==> config.mk <==
export PLATFORM = ihp-sg13g2
export DESIGN_NAME = rob_ar_scheduler
export DESIGN_NICKNAME = d
export VERILOG_FILES = /design/src/rtl/rob_ar_scheduler.sv
export SDC_FILE = /design/constraint.sdc
export NUM_CORES = 1
export LEC_CHECK = 0
export BUFFER_PORTS_ARGS = -buffer_cell sg13g2_buf_4
export CAP_MARGIN = 0
export CORE_MARGIN = 20
export CORE_UTILIZATION = 40
export DETAILED_ROUTE_END_ITERATION = 8
export GPL_TIMING_DRIVEN = 0
export PLACE_DENSITY_LB_ADDON = 0.2
export SYNTH_ARGS = -nofsm -noshare
export SYNTH_HDL_FRONTEND = slang
export SYNTH_SLANG_ARGS = --single-unit
==> constraint.sdc <==
create_clock -name clk -period 1.9 [get_ports clk]
set_input_delay 0.285 -clock clk [delete_from_list [all_inputs] [get_ports clk]]
set_output_delay 0.285 -clock clk [all_outputs]
set_load 0.02 [all_outputs]
==> src/rtl/rob_ar_scheduler.sv <==
// Round-robin AR scheduler for the reorder buffer: allocates 4-bit AXI IDs from a
// free pool, tracks owners, frees IDs on R beats. Optional cap port: ROB_SCHED_CFG_LIMIT_EN.
//
// state | meaning
// IDLE  | no AR pending; grant and allocate when a request, a free ID and headroom exist
// ISSUE | AR presented to the ROB with a stable ID until m_arready_i
module rob_ar_scheduler #(
    parameter int NUM_REQ         = 4,
    parameter int MAX_OUTSTANDING = 16,
    localparam int OWN_W          = $clog2(NUM_REQ)
) (
    input  logic               clk,
    input  logic               rst,
    input  logic [NUM_REQ-1:0] req_valid_i,
    output logic [NUM_REQ-1:0] req_ready_o,
    output logic [3:0]         m_arid_o,
    output logic               m_arvalid_o,
    input  logic               m_arready_i,
    input  logic               r_done_i,
    input  logic [3:0]         r_done_id_i,
    output logic [OWN_W-1:0]   r_owner_o,
    output logic [4:0]         outstanding_o,
`ifdef ROB_SCHED_CFG_LIMIT_EN
    input  logic [4:0]         cfg_max_out_i,
`endif
    output logic               err_o
);

    localparam logic [0:0] IDLE  = 1'b0;
    localparam logic [0:0] ISSUE = 1'b1;
    localparam logic [4:0] MAX_OUT = 5'(MAX_OUTSTANDING);

    logic [0:0]       state;
    logic [OWN_W-1:0] grant_idx;
    logic [OWN_W-1:0] rr_ptr;
    logic [15:0]      free_mask;
    logic [OWN_W-1:0] owner [16];

    logic [4:0]       eff_cap;
    logic             alloc;
    logic             free_hit;
    logic             ar_hs;
    logic [3:0]       alloc_id;
    logic [OWN_W-1:0] win_idx;
    logic [OWN_W-1:0] hi_idx;
    logic [OWN_W-1:0] lo_idx;
    logic             hi_found;

`ifdef ROB_SCHED_CFG_LIMIT_EN
    assign eff_cap = (cfg_max_out_i < MAX_OUT) ? cfg_max_out_i : MAX_OUT;
`else
    assign eff_cap = MAX_OUT;
`endif

    // Two-pass priority: requesters at/after rr_ptr beat those that wrapped.
    always_comb begin
        hi_found = 1'b0;
        hi_idx   = '0;
        lo_idx   = '0;
        for (int j = NUM_REQ - 1; j >= 0; j--) begin
            if (req_valid_i[j]) begin
                if (OWN_W'(j) >= rr_ptr) begin
                    hi_found = 1'b1;
                    hi_idx   = OWN_W'(j);
                end else begin
                    lo_idx = OWN_W'(j);
                end
            end
        end
        win_idx = hi_found ? hi_idx : lo_idx;
    end

    always_comb begin
        alloc_id = 4'd0;
        for (int k = 15; k >= 0; k--) begin
            if (free_mask[k]) alloc_id = 4'(k);
        end
    end

    assign alloc    = (state == IDLE) && (|req_valid_i) && (outstanding_o < eff_cap)
                      && (free_mask != 16'h0000);
    assign free_hit = r_done_i && !free_mask[r_done_id_i];
    assign ar_hs    = (state == ISSUE) && m_arready_i;

    assign m_arvalid_o = (state == ISSUE);
    assign r_owner_o   = owner[r_done_id_i];

    always_comb begin
        req_ready_o = '0;
        for (int j = 0; j < NUM_REQ; j++) begin
            req_ready_o[j] = ar_hs && (grant_idx == OWN_W'(j));
        end
    end

    always_ff @(posedge clk or posedge rst) begin
        if (rst) begin
            state         <= IDLE;
            grant_idx     <= '0;
            m_arid_o      <= 4'd0;
            rr_ptr        <= '0;
            free_mask     <= 16'hFFFF;
            outstanding_o <= 5'd0;
            err_o         <= 1'b0;
            for (int i = 0; i < 16; i++) owner[i] <= '0;
        end else begin
            if (alloc) begin
                state            <= ISSUE;
                grant_idx        <= win_idx;
                m_arid_o         <= alloc_id;
                owner[alloc_id]  <= win_idx;
            end else if (ar_hs) begin
                state  <= IDLE;
                rr_ptr <= (grant_idx == OWN_W'(NUM_REQ - 1)) ? '0 : grant_idx + OWN_W'(1);
            end

            // An allocated ID always has its mask bit clear, so alloc and free never collide.
            free_mask <= (free_mask & ~({15'd0, alloc} << alloc_id))
                         | ({15'd0, free_hit} << r_done_id_i);
            outstanding_o <= outstanding_o + {4'd0, alloc} - {4'd0, free_hit};

            if (r_done_i && free_mask[r_done_id_i]) err_o <= 1'b1;
        end
    end

endmodule
==> ihp-sg13g2_excerpts/config.mk <==
# Some lines of ihp-sg13g2/config.mk
# A value set with ?= is a default, which the design's own settings replace.
export DONT_USE_CELLS += \
sg13g2_lgcp_1 \
sg13g2_sighold \
sg13g2_slgcp_1 \
sg13g2_dfrbp_2
export MIN_ROUTING_LAYER    ?= Metal2
export MAX_ROUTING_LAYER    ?= Metal5
==> ihp-sg13g2_excerpts/tech.lef <==
# Some lines of ihp-sg13g2/lef/sg13g2_tech.lef
LAYER Metal1
  TYPE ROUTING ;
  DIRECTION HORIZONTAL ;
  PITCH 0.42 ;
  WIDTH 0.16 ;
END Metal1
LAYER Metal2
  TYPE ROUTING ;
  DIRECTION VERTICAL ;
  PITCH 0.48 ;
  WIDTH 0.20 ;
END Metal2
LAYER Metal3
  TYPE ROUTING ;
  DIRECTION HORIZONTAL ;
  PITCH 0.42 ;
  WIDTH 0.20 ;
END Metal3
LAYER Metal4
  TYPE ROUTING ;
  DIRECTION VERTICAL ;
  PITCH 0.48 ;
  WIDTH 0.20 ;
END Metal4
LAYER Metal5
  TYPE ROUTING ;
  DIRECTION HORIZONTAL ;
  PITCH 0.42 ;
  WIDTH 0.20 ;
END Metal5
# Some lines of ihp-sg13g2/lef/sg13g2_stdcell.lef
SITE CoreSite
  CLASS CORE ;
  SIZE 0.48 BY 3.78 ;
END CoreSite
==> ihp-sg13g2_excerpts/setRC.tcl <==
# Some lines of ihp-sg13g2/setRC.tcl
# Resistance in kohm and capacitance in pF, per um of wire. Final timing uses extracted values instead.
set_layer_rc -layer Metal2 -resistance 2.53519E-03 -capacitance 1.69121E-04
set_layer_rc -layer Metal3 -resistance 1.54329E-03 -capacitance 1.82832E-04
set_layer_rc -layer Metal4 -resistance 6.31424E-04 -capacitance 1.66454E-04
set_layer_rc -layer Metal5 -resistance 6.84051E-04 -capacitance 8.57431E-05
set_wire_rc -signal -resistance 2.07259E-03 -capacitance 1.73072E-04
set_wire_rc -clock -resistance 2.48603E-03 -capacitance 1.44812E-04
==> ihp-sg13g2_excerpts/cells.lib <==
/* Excerpt of the cell library that the flow read, with its values unchanged. It holds, for a
   selection of cell families, the type with the most total area after synthesis of the first run.
   Some cells of the worst setup path after layout of the first run are included. Delay tables are
   given for some arcs of that path. Other cells, attributes and tables are omitted. */
/* ihp-sg13g2/lib/sg13g2_stdcell_typ_1p20V_25C.lib */
library (sg13g2_stdcell_typ_1p20V_25C) {
  delay_model : table_lookup;
  capacitive_load_unit (1,pf);
  leakage_power_unit : "1pW";
  time_unit : "1ns";
  voltage_unit : "1V";
  input_threshold_pct_fall : 50;
  input_threshold_pct_rise : 50;
  nom_temperature : 25;
  nom_voltage : 1.2;
  output_threshold_pct_fall : 50;
  output_threshold_pct_rise : 50;
  slew_lower_threshold_pct_fall : 20;
  slew_lower_threshold_pct_rise : 20;
  slew_upper_threshold_pct_fall : 80;
  slew_upper_threshold_pct_rise : 80;
  operating_conditions (sg13g2_stdcell_typ_1p20V_25C) {
    process : 1;
    temperature : 25;
    voltage : 1.2;
  }
  lu_table_template (TIMING_DELAY_7x7ds1) {
    variable_1 : input_net_transition;
    variable_2 : total_output_net_capacitance;
  }
  cell (sg13g2_and4_1) {
    area : 14.5152;
    pin (X) {
      direction : "output";
      function : "(A*B*C*D)";
      timing () {
        related_pin : "B";
        timing_sense : positive_unate;
        timing_type : combinational;
        cell_rise (TIMING_DELAY_7x7ds1) {
          index_1 ("0.0186, 0.0966, 0.174, 0.3294, 0.6408, 1.263, 2.5074");
          index_2 ("0.001, 0.0234, 0.039, 0.0648, 0.108, 0.18, 0.3");
          values ( \
            "0.127583, 0.210797, 0.255763, 0.328406, 0.44857, 0.647727, 0.979931", \
            "0.157046, 0.240545, 0.285983, 0.35858, 0.478557, 0.678141, 1.0117", \
            "0.18056, 0.26552, 0.311143, 0.383898, 0.504006, 0.703886, 1.036", \
            "0.217087, 0.304998, 0.350972, 0.42413, 0.544678, 0.744496, 1.07682", \
            "0.270831, 0.3647, 0.411112, 0.48413, 0.604255, 0.804193, 1.13718", \
            "0.345623, 0.453648, 0.501508, 0.574126, 0.69408, 0.894551, 1.22651", \
            "0.453219, 0.583462, 0.636456, 0.712449, 0.833553, 1.03429, 1.36555" \
          );
        }
      }
    }
    pin (A) {
      direction : "input";
      capacitance : 0.00236977;
    }
    pin (B) {
      direction : "input";
      capacitance : 0.00249579;
    }
    pin (C) {
      direction : "input";
      capacitance : 0.00249119;
    }
    pin (D) {
      direction : "input";
      capacitance : 0.00249915;
    }
  }
  cell (sg13g2_buf_1) {
    area : 7.2576;
    pin (X) {
      direction : "output";
      function : "A";
      timing () {
        related_pin : "A";
        timing_sense : positive_unate;
        timing_type : combinational;
        cell_rise (TIMING_DELAY_7x7ds1) {
          index_1 ("0.0186, 0.0966, 0.174, 0.3294, 0.6408, 1.263, 2.5074");
          index_2 ("0.001, 0.0234, 0.039, 0.0648, 0.108, 0.18, 0.3");
          values ( \
            "0.0497009, 0.115315, 0.158891, 0.230819, 0.350969, 0.551218, 0.884669", \
            "0.0829743, 0.149228, 0.192875, 0.26469, 0.385024, 0.585176, 0.91895", \
            "0.103788, 0.170779, 0.214343, 0.286279, 0.406452, 0.606907, 0.940268", \
            "0.132908, 0.202704, 0.246186, 0.317797, 0.437829, 0.63809, 0.971759", \
            "0.172056, 0.249008, 0.292117, 0.363637, 0.483223, 0.683356, 1.01661", \
            "0.224761, 0.315172, 0.358203, 0.429152, 0.5489, 0.747993, 1.08054", \
            "0.295565, 0.406667, 0.45348, 0.525325, 0.64542, 0.845755, 1.1786" \
          );
        }
      }
    }
    pin (A) {
      direction : "input";
      capacitance : 0.00226339;
    }
  }
  cell (sg13g2_dfrbpq_1) {
    area : 48.9888;
    cell_leakage_power : 510.516;
    pin (Q) {
      direction : "output";
      function : "IQ";
    }
    pin (CLK) {
      direction : "input";
      capacitance : 0.00276968;
    }
    pin (D) {
      direction : "input";
      capacitance : 0.00141962;
    }
    pin (RESET_B) {
      direction : "input";
      capacitance : 0.00508666;
    }
    ff (IQ,IQN) {
      clear : "RESET_B'";
      clocked_on : "CLK";
      next_state : "D";
    }
  }
  cell (sg13g2_mux2_1) {
    area : 18.144;
    cell_leakage_power : 246.339;
    pin (X) {
      direction : "output";
      function : "(!S*A0)+(S*A1)";
    }
    pin (A0) {
      direction : "input";
      capacitance : 0.00278055;
    }
    pin (A1) {
      direction : "input";
      capacitance : 0.00288461;
    }
    pin (S) {
      direction : "input";
      capacitance : 0.00505031;
    }
  }
  cell (sg13g2_nand4_1) {
    area : 10.8864;
    pin (Y) {
      direction : "output";
      function : "!(A*B*C*D)";
      timing () {
        related_pin : "C";
        timing_sense : negative_unate;
        timing_type : combinational;
        cell_fall (TIMING_DELAY_7x7ds1) {
          index_1 ("0.0186, 0.0966, 0.174, 0.3294, 0.6408, 1.263, 2.5074");
          index_2 ("0.001, 0.0234, 0.039, 0.0648, 0.108, 0.18, 0.3");
          values ( \
            "0.0791897, 0.257114, 0.379621, 0.581898, 0.920276, 1.48483, 2.42468", \
            "0.10484, 0.287102, 0.410026, 0.612881, 0.951772, 1.51633, 2.45636", \
            "0.122763, 0.31317, 0.436788, 0.639716, 0.978718, 1.5433, 2.48382", \
            "0.149237, 0.359991, 0.487556, 0.692292, 1.03187, 1.59691, 2.53813", \
            "0.184844, 0.43981, 0.57861, 0.793643, 1.13878, 1.70466, 2.64554", \
            "0.231357, 0.56474, 0.728882, 0.968928, 1.3381, 1.91894, 2.86522", \
            "0.305536, 0.750595, 0.96008, 1.24848, 1.67121, 2.30329, 3.28792" \
          );
        }
      }
    }
    pin (A) {
      direction : "input";
      capacitance : 0.00287103;
    }
    pin (B) {
      direction : "input";
      capacitance : 0.00301034;
    }
    pin (C) {
      direction : "input";
      capacitance : 0.00302907;
    }
    pin (D) {
      direction : "input";
      capacitance : 0.00299934;
    }
  }
  cell (sg13g2_o21ai_1) {
    area : 9.072;
    cell_leakage_power : 126.64;
    pin (Y) {
      direction : "output";
      function : "!((A1+A2)*B1)";
    }
    pin (A1) {
      direction : "input";
      capacitance : 0.00337155;
    }
    pin (A2) {
      direction : "input";
      capacitance : 0.0033406;
    }
    pin (B1) {
      direction : "input";
      capacitance : 0.00320963;
    }
  }
}
; ---- The excerpt's cells in the synthesized netlist of the first run
[synth_cells_by_type]
columns = lib_cell, n, area_um2
row1 = dfrbpq_1, 63, 3086.3
row2 = mux2_1, 36, 653.2
row3 = o21ai_1, 19, 172.4
row4 = nand4_1, 6, 65.3
row5 = buf_1, 8, 58.1
row6 = and4_1, 2, 29.0
row7 = types not in the excerpt (28), 171, 2078.9
row8 = total, 305, 6143.2

; ---- Worst setup path after layout of the first run, arc by arc
; With extracted wires. A load is pins plus wire; the timer also models wire resistance, so a delay can differ from the table's value at that load.
[layout_path_start]
kind = reg-to-reg
launch_clock_arrival_ns = 0.3303
[layout_arcs]
columns = lib_cell, pins, edges, input_wire_delay_ns, input_transition_ns, fanout, load_cap_pF, cell_delay_ns
row1 = dfrbpq_1, CLK -> Q, rise -> rise, 0.0000, 0.0313, 3, 0.0125, 0.1959
row2 = buf_2, A -> X, rise -> rise, 0.0001, 0.0596, 3, 0.0189, 0.1032
row3 = buf_1, A -> X, rise -> rise, 0.0001, 0.0494, 8, 0.0514, 0.2065
row4 = nand4_1, C -> Y, rise -> fall, 0.0005, 0.2138, 2, 0.0131, 0.2354
row5 = nor2_2, A -> Y, fall -> rise, 0.0001, 0.1846, 5, 0.0241, 0.1652
row6 = and4_1, B -> X, rise -> rise, 0.0006, 0.1790, 2, 0.0083, 0.2095
row7 = nand3_1, C -> Y, rise -> fall, 0.0001, 0.0604, 3, 0.0175, 0.1727
row8 = a21oi_2, B1 -> Y, fall -> rise, 0.0001, 0.1970, 2, 0.0210, 0.1587
row9 = mux2_1, S -> X, rise -> fall, 0.0004, 0.1318, 1, 0.0037, 0.1897
[layout_capture]
t_arrival_ns = 1.9691
t_required_ns = 2.1120
slack_ns = 0.1428

==> results.py, run 1 <==
metrics = {
    "run_status": {
        "status": "complete, but fails checks",
        "violations": "max-fanout violations",
    },
    "route": {
        "drt_iter0_drc": 125,
        "wl_metal2_mm": 5.88,
        "routed_wl_mm": 12.1,
        "wl_metal4_um": 192,
        "routed.top_layer": "Metal4",
        "vias_per_cell": 6.98,
        "metal3_length_mm": 6.06,
        "vias": 2582,
        "first_pass_iters": 4,
        "wl_per_cell_um": 32.8,
        "drc": 0,
        "ant_nets": 0,
    },
    "timing": {
        "slew_viol_final": 0,
        "period_share_pct": 92.5,
        "tightest_slew_ps": 452,
        "fmaxAchievable_mhz": 569,
        "hold_viol_final": 0,
        "skew_ps": 7.69,
        "rsz0062_at_grt": "no",
        "final-setup-viol-count": 0,
        "min_period_ps": 1760,
        "max-slew-margin-rel_pct": 82.0,
        "fin_tns_setup_ps": 0,
        "drv_fanout": 1,
    },
    "critical_path": {
        "worst_setup_path_end_kind": "flip-flop",
        "timing.critical_path.from": "free_mask[2]",
        "cpMaxStageDelayCell": "nand4_1",
        "crit_chain": "buf_2, buf_1, nand4_1, nor2_2, and4_1, nand3_1, a21oi_2, mux2_1",
        "r2r-end": "owner[2]",
        "reg2reg_slack_ps": 140,
        "path_buf_inv": 2,
        "critPathKind": "reg2reg",
        "crit_family": "simple AND/OR/NAND/NOR gates",
        "r2r_start": "free_mask[2]",
        "slowest_delay_ps": 240,
        "r2r_cells": 8,
        "required_ps": 2110,
        "cp_max_fo": 8,
        "crit_path_start_kind": "flip-flop",
        "crit_arrival_ps": 1970,
    },
    "global_routing": {
        "grt_pass1_vias": 2781,
        "grt_pass1_wl_mm": 18.7,
        "track_usage_pct": 6.44,
        "overflow": 0,
        "antenna_found_initial": 0,
        "grt_max_degree": 17,
    },
    "synthesis": {
        "synth_nets": 317,
        "synth-xor-area-share_pct": 1.42,
        "synth_comb_area_leader": "multiplexers",
        "syn_area_per_cell_um2": 20.1,
        "synthSimpleGateAreaFrac_pct": 16.0,
        "ys.warnings.count": 1,
        "syn-cell-area_um2": 6140,
        "synth_cells": 305,
        "synthMuxAreaShare_pct": 19.9,
        "yosys_register_bits": 63,
        "synth_compound_area_share_pct": 8.50,
        "ys_seq_area_share_pct": 50.2,
        "synth_cell_type_count": 34,
        "synth_top_flop_cell": "dfrbpq_1",
    },
    "cells_and_area": {
        "layout.cells.non_filler": 370,
        "drive_above_1_share_pct": 15.1,
        "fillers": 836,
        "syn_to_final_growth_pct": 15.0,
        "nets": 383,
        "antennaDiodeCount": 0,
    },
    "hold_path": {
        "hold_end": "m_arvalid_o",
        "hold_start": "m_arready_i",
        "hold_depth": 2,
        "hold_class": "in2reg",
    },
    "die": {
        "initial_core_util_pct": 41.2,
        "placementRows": 32,
        "die_x_um": 164,
        "nWellTaps": 0,
        "fp.dieH_um": 164,
        "dieArea_um2": 26900,
        "coreArea_um2": 14900,
        "io_pins": 29,
    },
    "placed_design": {
        "place_hpwl_mm": 9.30,
        "placed_cells": 352,
        "io_buffers": 25,
        "place_congestion": 0.511,
    },
    "cts": {
        "clock-sinks": 63,
        "htreeDepth": 4,
        "postCtsHoldBufs": 0,
        "cts.clk_slew.worst_paths_ps": 30,
        "cts_tree": "built",
        "cts_buffer_depth": 2,
        "clockRootBuffer": "buf_4",
        "cts_made_buffers": 17,
        "post-cts-setup-buffers": 0,
        "clk_latency_ps": 340,
        "cts_resized": 0,
    },
    "power": {
        "cell_internal_pwr_w": 0.00327,
        "p_seq_share_pct": 55.3,
        "combPwrFrac_pct": 21.5,
        "swShare_pct": 24.4,
        "cellLeakagePower_nw": 536,
        "pwr-share-clk_pct": 23.3,
        "max-vdd-ir-drop_mv": 11.3,
        "power.density_nw_per_um2": 611,
        "power.switching_w": 0.00105,
    },
    "flow_run": {
        "maxCapViolCount": 0,
    },
}
-- power by group through the flow --
stage / clock [W] / sequential (W) / combinational (W)
after floorplan: 0 / 0.00240 / 0.000558
after global placement: 0 / 0.00242 / 0.000862
after detailed placement: 0 / 0.00240 / 0.000932
after CTS: 0.00103 / 0.00239 / 0.000930
after global routing: 0.00108 / 0.00242 / 0.00101
final: 0.00101 / 0.00239 / 0.000927
-- metal layers --
metal	track usage, %	vias up
Metal1	-	1313
Metal2	14.7	1235
Metal3	11.4	34
Metal4	0	0
Metal5	0	-
-- cell type report --
| class | count | area, um^2 | area share [%] |
|---|---|---|---|
| Clock inverter | 1 | 5.44 | 0.0770 |
| Sequential cell | 63 | 3090 | 43.7 |
| Inverter | 22 | 120 | 1.69 |
| Buffer | 11 | 122 | 1.72 |
| Multi-Input combinational cell | 209 | 2820 | 39.8 |
| Timing Repair Buffer | 47 | 526 | 7.45 |
| Clock buffer | 17 | 392 | 5.55 |
-- sequential cells by signal, summed over array words and instances, names as in the netlist --
name / cells
owner: 32
free_mask: 16
outstanding_o: 5
m_arid_o: 4
grant_idx: 2
rr_ptr: 2
err_o: 1
m_arvalid_o: 1
-- worst register-to-register path: stages (launching register included) --
cell and delay [ps]:
dfrbpq_1 200, buf_2 100, buf_1 210, nand4_1 240, nor2_2 170, and4_1 210
nand3_1 170, a21oi_2 160, mux2_1 190
-- worst max-delay path by stage --
stage          depth (start not counted)          endpoint  slack, ps
2_1_floorplan                          1             err_o        300
3_3_place_gp                           2             err_o       -200
3_5_place_dp                           8  outstanding_o[3]       -170
4_1_cts                                7      r_owner_o[1]        0.7
5_1_grt                                7          owner[5]         20
6_report                               8          owner[2]        140
-- Yosys cell counts (all sizes together) (9+ instances only) --
cell type	instances	area (um^2)
a22oi	10	108
nor2	9	68.9
mux4	15	572
inv	22	120
o21ai	19	172
a21oi	14	138
nand3	13	118
buf	11	122
mux2	36	653
nand2	17	123
nor3	13	125
dfrbpq	63	3090
-- cell families after synthesis --
family,after synthesis
AOI/OAI and AO/OA,51
xor gates and xnor gates,6
buffers and inverters,33
and+or+nand+nor,101
muxes,51
DFF,63
-- through the flow --
stage	util, %	power, W	hold WS, ps	cell area (um^2)	setup slack (ps)
after global placement	43.6	0.00328	277	6510	-202
final	47.4	0.00432	106	7070	143
after detailed placement	44.7	0.00333	279	6670	-171
after CTS	47.3	0.00435	90.6	7060	0.731
after global routing	47.4	0.00451	92.3	7070	15.6
after floorplan	-	0.00296	293	6140	303
-- placed cells by master (no fill, tap or decap) --
master,netlist,layout
inv_1,22,23
buf_8,0,16
and4_1,2,2
a21oi_1,12,12
nor3_1,12,12
nor2_2,1,1
or4_1,1,1
nor2b_2,1,1
buf_1,8,28
nor4_2,2,2
mux4_1,15,15
nand3_1,13,13
nor4_1,1,1
and2_1,7,7
nor3_2,1,1
nand4_1,6,6
a21oi_2,2,2
or2_1,7,7
buf_16,1,1
buf_2,2,4
a21o_1,7,7
nor2_1,8,8
dfrbpq_1,63,63
and4_2,2,2
xnor2_1,4,4
nor2b_1,6,6
o21ai_1,19,19
nand2_1,17,17
buf_4,0,26
a22oi_1,10,10
nand2b_1,6,6
xor2_1,2,2
a221oi_1,1,1
nand3b_1,2,2
mux2_1,36,36
and3_1,6,6
Power figures use the tool's default switching activity.
==> run 2, diff against run 1 <==
--- a/config.mk
+++ b/config.mk
@@ -8,7 +8,7 @@
 export BUFFER_PORTS_ARGS = -buffer_cell sg13g2_buf_4
 export CAP_MARGIN = 0
 export CORE_MARGIN = 20
-export CORE_UTILIZATION = 40
+export CORE_UTILIZATION = 35
 export DETAILED_ROUTE_END_ITERATION = 8
 export GPL_TIMING_DRIVEN = 0
 export PLACE_DENSITY_LB_ADDON = 0.2
==> run 2 against run 1 <==
Effect of this change: the run still ends with max-fanout violations unresolved; maximum frequency shrank 0.35%; worst hold slack lost 2.6 ps; setup slack lost 6.1 ps; non-clock buffer count is the same; critical endpoint is now owner[3]; sequential cell count is the same; design area is the same; sequential power is essentially flat.
==> results.py, run 2 (synthesis results as in run 1) <==
metrics = {
    "die": {
        "io_pins": 29,
        "placementRows": 34,
        "initial_core_util_pct": 36.2,
        "coreArea_um2": 17000,
        "fp.dieH_um": 172,
        "dieArea_um2": 29800,
        "nWellTaps": 0,
        "die_x_um": 172,
    },
    "placed_design": {
        "place_hpwl_mm": 9.55,
        "place_area_um2": 6670,
        "place_congestion": 0.506,
        "io_buffers": 25,
    },
    "cells_and_area": {
        "antennaDiodeCount": 0,
        "fin_area_um2": 7070,
        "largest_reg_flops": 32,
        "top_regs": "owner: 32 flops, free_mask: 16 flops, outstanding_o: 5 flops",
        "syn_to_final_growth_pct": 15.0,
        "regMostFlops": "owner",
        "nets": 383,
        "layout.cells.most_common_list": "63 x dfrbpq_1, 36 x mux2_1, 28 x buf_1, 26 x buf_4, 23 x inv_1",
        "final_common_cell": "dfrbpq_1",
        "drive_above_1_share_pct": 15.1,
    },
    "power": {
        "max-vdd-ir-drop_mv": 5.04,
        "cellLeakagePower_nw": 664,
        "power.density_nw_per_um2": 611,
    },
    "critical_path": {
        "cp_max_fo": 8,
        "crit_chain": "buf_2, buf_1, nand4_1, nor2_2, and4_1, nand3_1, a21oi_2, mux2_1",
        "crit_arrival_ps": 1980,
        "crit_path_start_kind": "flip-flop",
        "cpMaxStageDelayCell": "nand4_1",
        "critPathKind": "reg2reg",
        "required_ps": 2110,
        "slowest_delay_ps": 240,
        "worst_setup_path_end_kind": "flip-flop",
    },
    "cts": {
        "cts_made_buffers": 17,
        "cts_buffer_depth": 2,
        "post-cts-setup-buffers": 0,
        "cts.clk_slew.worst_paths_ps": 30,
        "clock-sinks": 63,
        "clk_latency_ps": 330,
        "clockRootBuffer": "buf_4",
        "cts_tree": "built",
        "htreeDepth": 4,
    },
    "route": {
        "ant_nets": 0,
        "drt_iter0_drc": 156,
        "vias_per_cell": 7.06,
        "vias": 2614,
        "first_pass_iters": 4,
        "drc": 0,
        "wl_per_cell_um": 33.4,
        "routed_wl_mm": 12.4,
    },
    "timing": {
        "max-slew-margin-rel_pct": 81.5,
        "period_share_pct": 92.8,
        "whs_ps": 103,
        "fmaxAchievable_mhz": 567,
        "rsz0062_at_grt": "no",
        "skew_ps": 4.10,
        "drv_fanout": 1,
        "final-setup-viol-count": 0,
        "tightest_slew_ps": 463,
        "slew_viol_final": 0,
        "hold_viol_final": 0,
        "min_period_ps": 1760,
    },
    "run_status": {
        "violations": "max-fanout violations",
        "status": "complete, but fails checks",
    },
    "global_routing": {
        "antenna_found_initial": 0,
        "grt_max_degree": 17,
        "grt_pass1_wl_mm": 19.1,
        "overflow": 0,
        "grt_pass1_vias": 2763,
        "track_usage_pct": 5.95,
    },
    "flow_run": {
        "maxCapViolCount": 0,
    },
    "hold_path": {
        "hold_class": "in2reg",
    },
}
## run 2: cell counts in the layout (fill, tap and decap cells not counted)
No cell type changed its count.
## run 2: per-stage QoR
stage | setup TNS, ps | util [%] | power, W | setup slack (ps) | cells
2_1_floorplan | 0 | - | 0.00296 | 303 | 305
3_3_place_gp | -11240 | 38.4 | 0.00329 | -202 | 330
3_5_place_dp | -775 | 39.3 | 0.00334 | -201 | 352
4_1_cts | 0 | 41.6 | 0.00434 | 30.3 | 370
5_1_grt | 0 | 41.7 | 0.00451 | 3.74 | 370
6_report | 0 | 41.7 | 0.00431 | 137 | 370
## run 2: worst paths after layout
check / start / end / slack, ps / cells past startpoint
setup / recovery: free_mask[2] / owner[3] / 140 / 8
hold / removal: m_arready_i / m_arvalid_o / 100 / 2
setup reg to reg: free_mask[2] / owner[3] / 140 / 8
hold reg to reg: err_o / err_o / 280 / 1
max in group asynchronous: rst / owner[17] / 960 / 5
min in group asynchronous: rst / free_mask[9] / 370 / 3
## run 2: critical path, delay by kind of cell (launching register included)
family                 cells  cell delay [ps]
AND/OR/NAND/NOR            4              790
buffers and inverters      2              310
flip-flops                 1              200
multiplexers               1              190
AO/OA/AOI/OAI              1              160
## run 2: area by class of cell
class | count | area (um^2)
buffer | 11 | 122
timing repair buffer | 47 | 526
clock buffer | 17 | 392
multi-input combinational | 209 | 2820
inverter | 22 | 120
fill | 999 | 9900
sequential | 63 | 3090
clock inverter | 1 | 5.44
## run 2: power by group
part | internal [W] | total [W] | switching [W]
Sequential | 0.00221 | 0.00239 | 0.000183
Combinational | 0.000425 | 0.000930 | 0.000505
Clock | 0.000635 | 0.000995 | 0.000359
## run 2: routing by layer
layer | wire (um) | track usage [%]
Metal5 | 0 | 0
Metal4 | 247 | 0.124
Metal2 | 5910 | 13.6
Metal3 | 6220 | 10.4
## run 2: repair_timing
| item | 4_1_cts | 5_1_grt |
|---|---|---|
| gates resized for setup | 1 | 1 |
| hold buffers | 0 | 0 |
| setup endpoints to repair | 1 | 1 |
| pin swaps | 0 | 0 |
==> run 3, diff against run 2 <==
--- a/config.mk
+++ b/config.mk
@@ -5,10 +5,11 @@
 export SDC_FILE = /design/constraint.sdc
 export NUM_CORES = 1
 export LEC_CHECK = 0
+export ABC_AREA = 0
 export BUFFER_PORTS_ARGS = -buffer_cell sg13g2_buf_4
 export CAP_MARGIN = 0
 export CORE_MARGIN = 20
-export CORE_UTILIZATION = 35
+export CORE_UTILIZATION = 50
 export DETAILED_ROUTE_END_ITERATION = 8
 export GPL_TIMING_DRIVEN = 0
 export PLACE_DENSITY_LB_ADDON = 0.2
==> run 3 against run 2 <==
Effect of this change: the run still ends with max-fanout violations unresolved; via count increased by 0.88%; clock power about the same; total power decreased by 0.26%; largest cell class unchanged.
==> results.py, run 3 (synthesis results as in run 1) <==
metrics = {
    "run_status": {
        "status": "complete, but fails checks",
        "violations": "max-fanout violations",
    },
    "route": {
        "first_pass_iters": 4,
        "wl_metal4_um": 471,
        "vias": 2637,
        "metal3_length_mm": 5.61,
        "vias_per_cell": 7.13,
        "routed_wl_mm": 11.6,
        "ant_nets": 0,
        "wl_metal2_mm": 5.52,
        "drc": 0,
        "wl_per_cell_um": 31.4,
        "drt_iter0_drc": 132,
    },
    "critical_path": {
        "worst_setup_path_end_kind": "output pin",
        "crit_top_cell": "buf_1",
        "crit_path_start_kind": "input pin",
        "critPathKind": "in2out",
        "reg2reg_slack_ps": 170,
        "r2r_cells": 7,
        "cpMaxStageDelayCell": "buf_1",
        "crit_chain": "buf_2, buf_1, buf_1, buf_1, mux4_1, mux4_1, buf_4",
        "crit_arrival_ps": 1510,
        "cp_max_fo": 8,
        "r2r_start": "free_mask[2]",
        "r2r-end": "owner[1]",
        "slowest_delay_ps": 280,
        "required_ps": 1620,
    },
    "timing": {
        "final-setup-viol-count": 0,
        "max-slew-margin-rel_pct": 85.3,
        "period_share_pct": 94.6,
        "fmaxAchievable_mhz": 557,
        "drv_fanout": 1,
        "tightest_slew_ps": 367,
        "rsz0062_at_grt": "no",
        "slew_viol_final": 0,
        "hold_viol_final": 0,
        "min_period_ps": 1800,
        "fin_tns_setup_ps": 0,
        "skew_ps": 3.91,
    },
    "power": {
        "cellLeakagePower_nw": 332,
        "power.density_nw_per_um2": 609,
        "max-vdd-ir-drop_mv": 8.05,
        "power.total_w": 0.00430,
    },
    "flow_run": {
        "maxCapViolCount": 0,
    },
    "die": {
        "io_pins": 29,
        "coreArea_um2": 11700,
        "initial_core_util_pct": 52.6,
        "die_x_um": 151,
        "fp.dieH_um": 151,
        "dieArea_um2": 22800,
        "nWellTaps": 0,
        "placementRows": 28,
    },
    "placed_design": {
        "place_congestion": 0.502,
        "io_buffers": 25,
        "place_hpwl_mm": 9.09,
    },
    "cts": {
        "postCtsHoldBufs": 0,
        "cts_tree": "built",
        "htreeDepth": 4,
        "clk_latency_ps": 340,
        "cts_buffer_depth": 2,
        "clockRootBuffer": "buf_4",
        "cts_made_buffers": 17,
        "cts.clk_slew.worst_paths_ps": 30,
        "clock-sinks": 63,
    },
    "cells_and_area": {
        "antennaDiodeCount": 0,
        "largest_reg_flops": 32,
        "regMostFlops": "owner",
        "nets": 383,
        "top_regs": "owner: 32 flops, free_mask: 16 flops, outstanding_o: 5 flops",
        "syn_to_final_growth_pct": 15.1,
        "final_common_cell": "dfrbpq_1",
        "layout.cells.most_common_list": "63 x dfrbpq_1, 36 x mux2_1, 29 x buf_1, 26 x buf_4, 23 x inv_1",
        "drive_above_1_share_pct": 15.1,
    },
    "hold_path": {
        "hold_start": "m_arready_i",
        "hold_class": "in2reg",
        "hold_end": "m_arvalid_o",
        "hold_depth": 2,
    },
    "global_routing": {
        "grt_pass1_vias": 2810,
        "antenna_found_initial": 0,
        "overflow": 0,
        "grt_pass1_wl_mm": 18.2,
        "grt_max_degree": 17,
        "track_usage_pct": 7.48,
    },
}
## run 3: layout make-up
cell class / count / area (um^2)
flip-flops and latches: 63 / 3090
repair buffers: 47 / 524
plain buffers: 11 / 122
inverters: 22 / 120
fillers: 584 / 4610
clock inverters: 1 / 5.44
multi-input cells: 209 / 2820
clock buffers: 17 / 392
## run 3: how the worst max path moves through the flow
stage	start	to	slack, ps	cells past startpoint
after floorplan	rst	err_o	300	1
after global placement	rst	free_mask[13]	-150	2
after detailed placement	r_done_id_i[0]	outstanding_o[3]	-90	8
after CTS	r_done_id_i[2]	r_owner_o[1]	80	7
after global routing	r_done_id_i[2]	r_owner_o[1]	3	7
final	r_done_id_i[2]	r_owner_o[1]	100	7
## run 3: worst max-delay path: cells and delay by family
family / cells / cell delay (ps)
buf+inv: 5 / 850
mux: 2 / 380
## run 3: repair_timing
action                                  4_1_cts  5_1_grt
setup buffers                                 0        0
gates resized for setup                       1        1
cloned                                        0        0
endpoints found under the setup margin        1        2
## run 3: stage by stage
stage / hold slack [ps] / std cells / utilization [%] / worst slack [ps] / instance area (um^2)
after floorplan: 293 / 305 / - / 303 / 6140
after global placement: 274 / 330 / 55.7 / -153 / 6510
after detailed placement: 279 / 352 / 57.0 / -92.5 / 6670
after CTS: 92.6 / 370 / 60.5 / 79.9 / 7070
final: 103 / 370 / 60.5 / 103 / 7070
after global routing: 77.4 / 370 / 60.5 / 2.83 / 7070
## run 3: layer usage
metal | track usage (%) | vias up
Metal4 | 0.247 | 2
Metal5 | 0 | -
Metal1 | - | 1314
Metal2 | 17.3 | 1253
Metal3 | 12.9 | 68
## run 3: power breakdown
group	switching, W	total (W)	internal (W)
sequential	0.000178	0.00238	0.00221
clock	0.000368	0.00100	0.000635
combinational	0.000491	0.000917	0.000425
total	0.00104	0.00430	0.00327
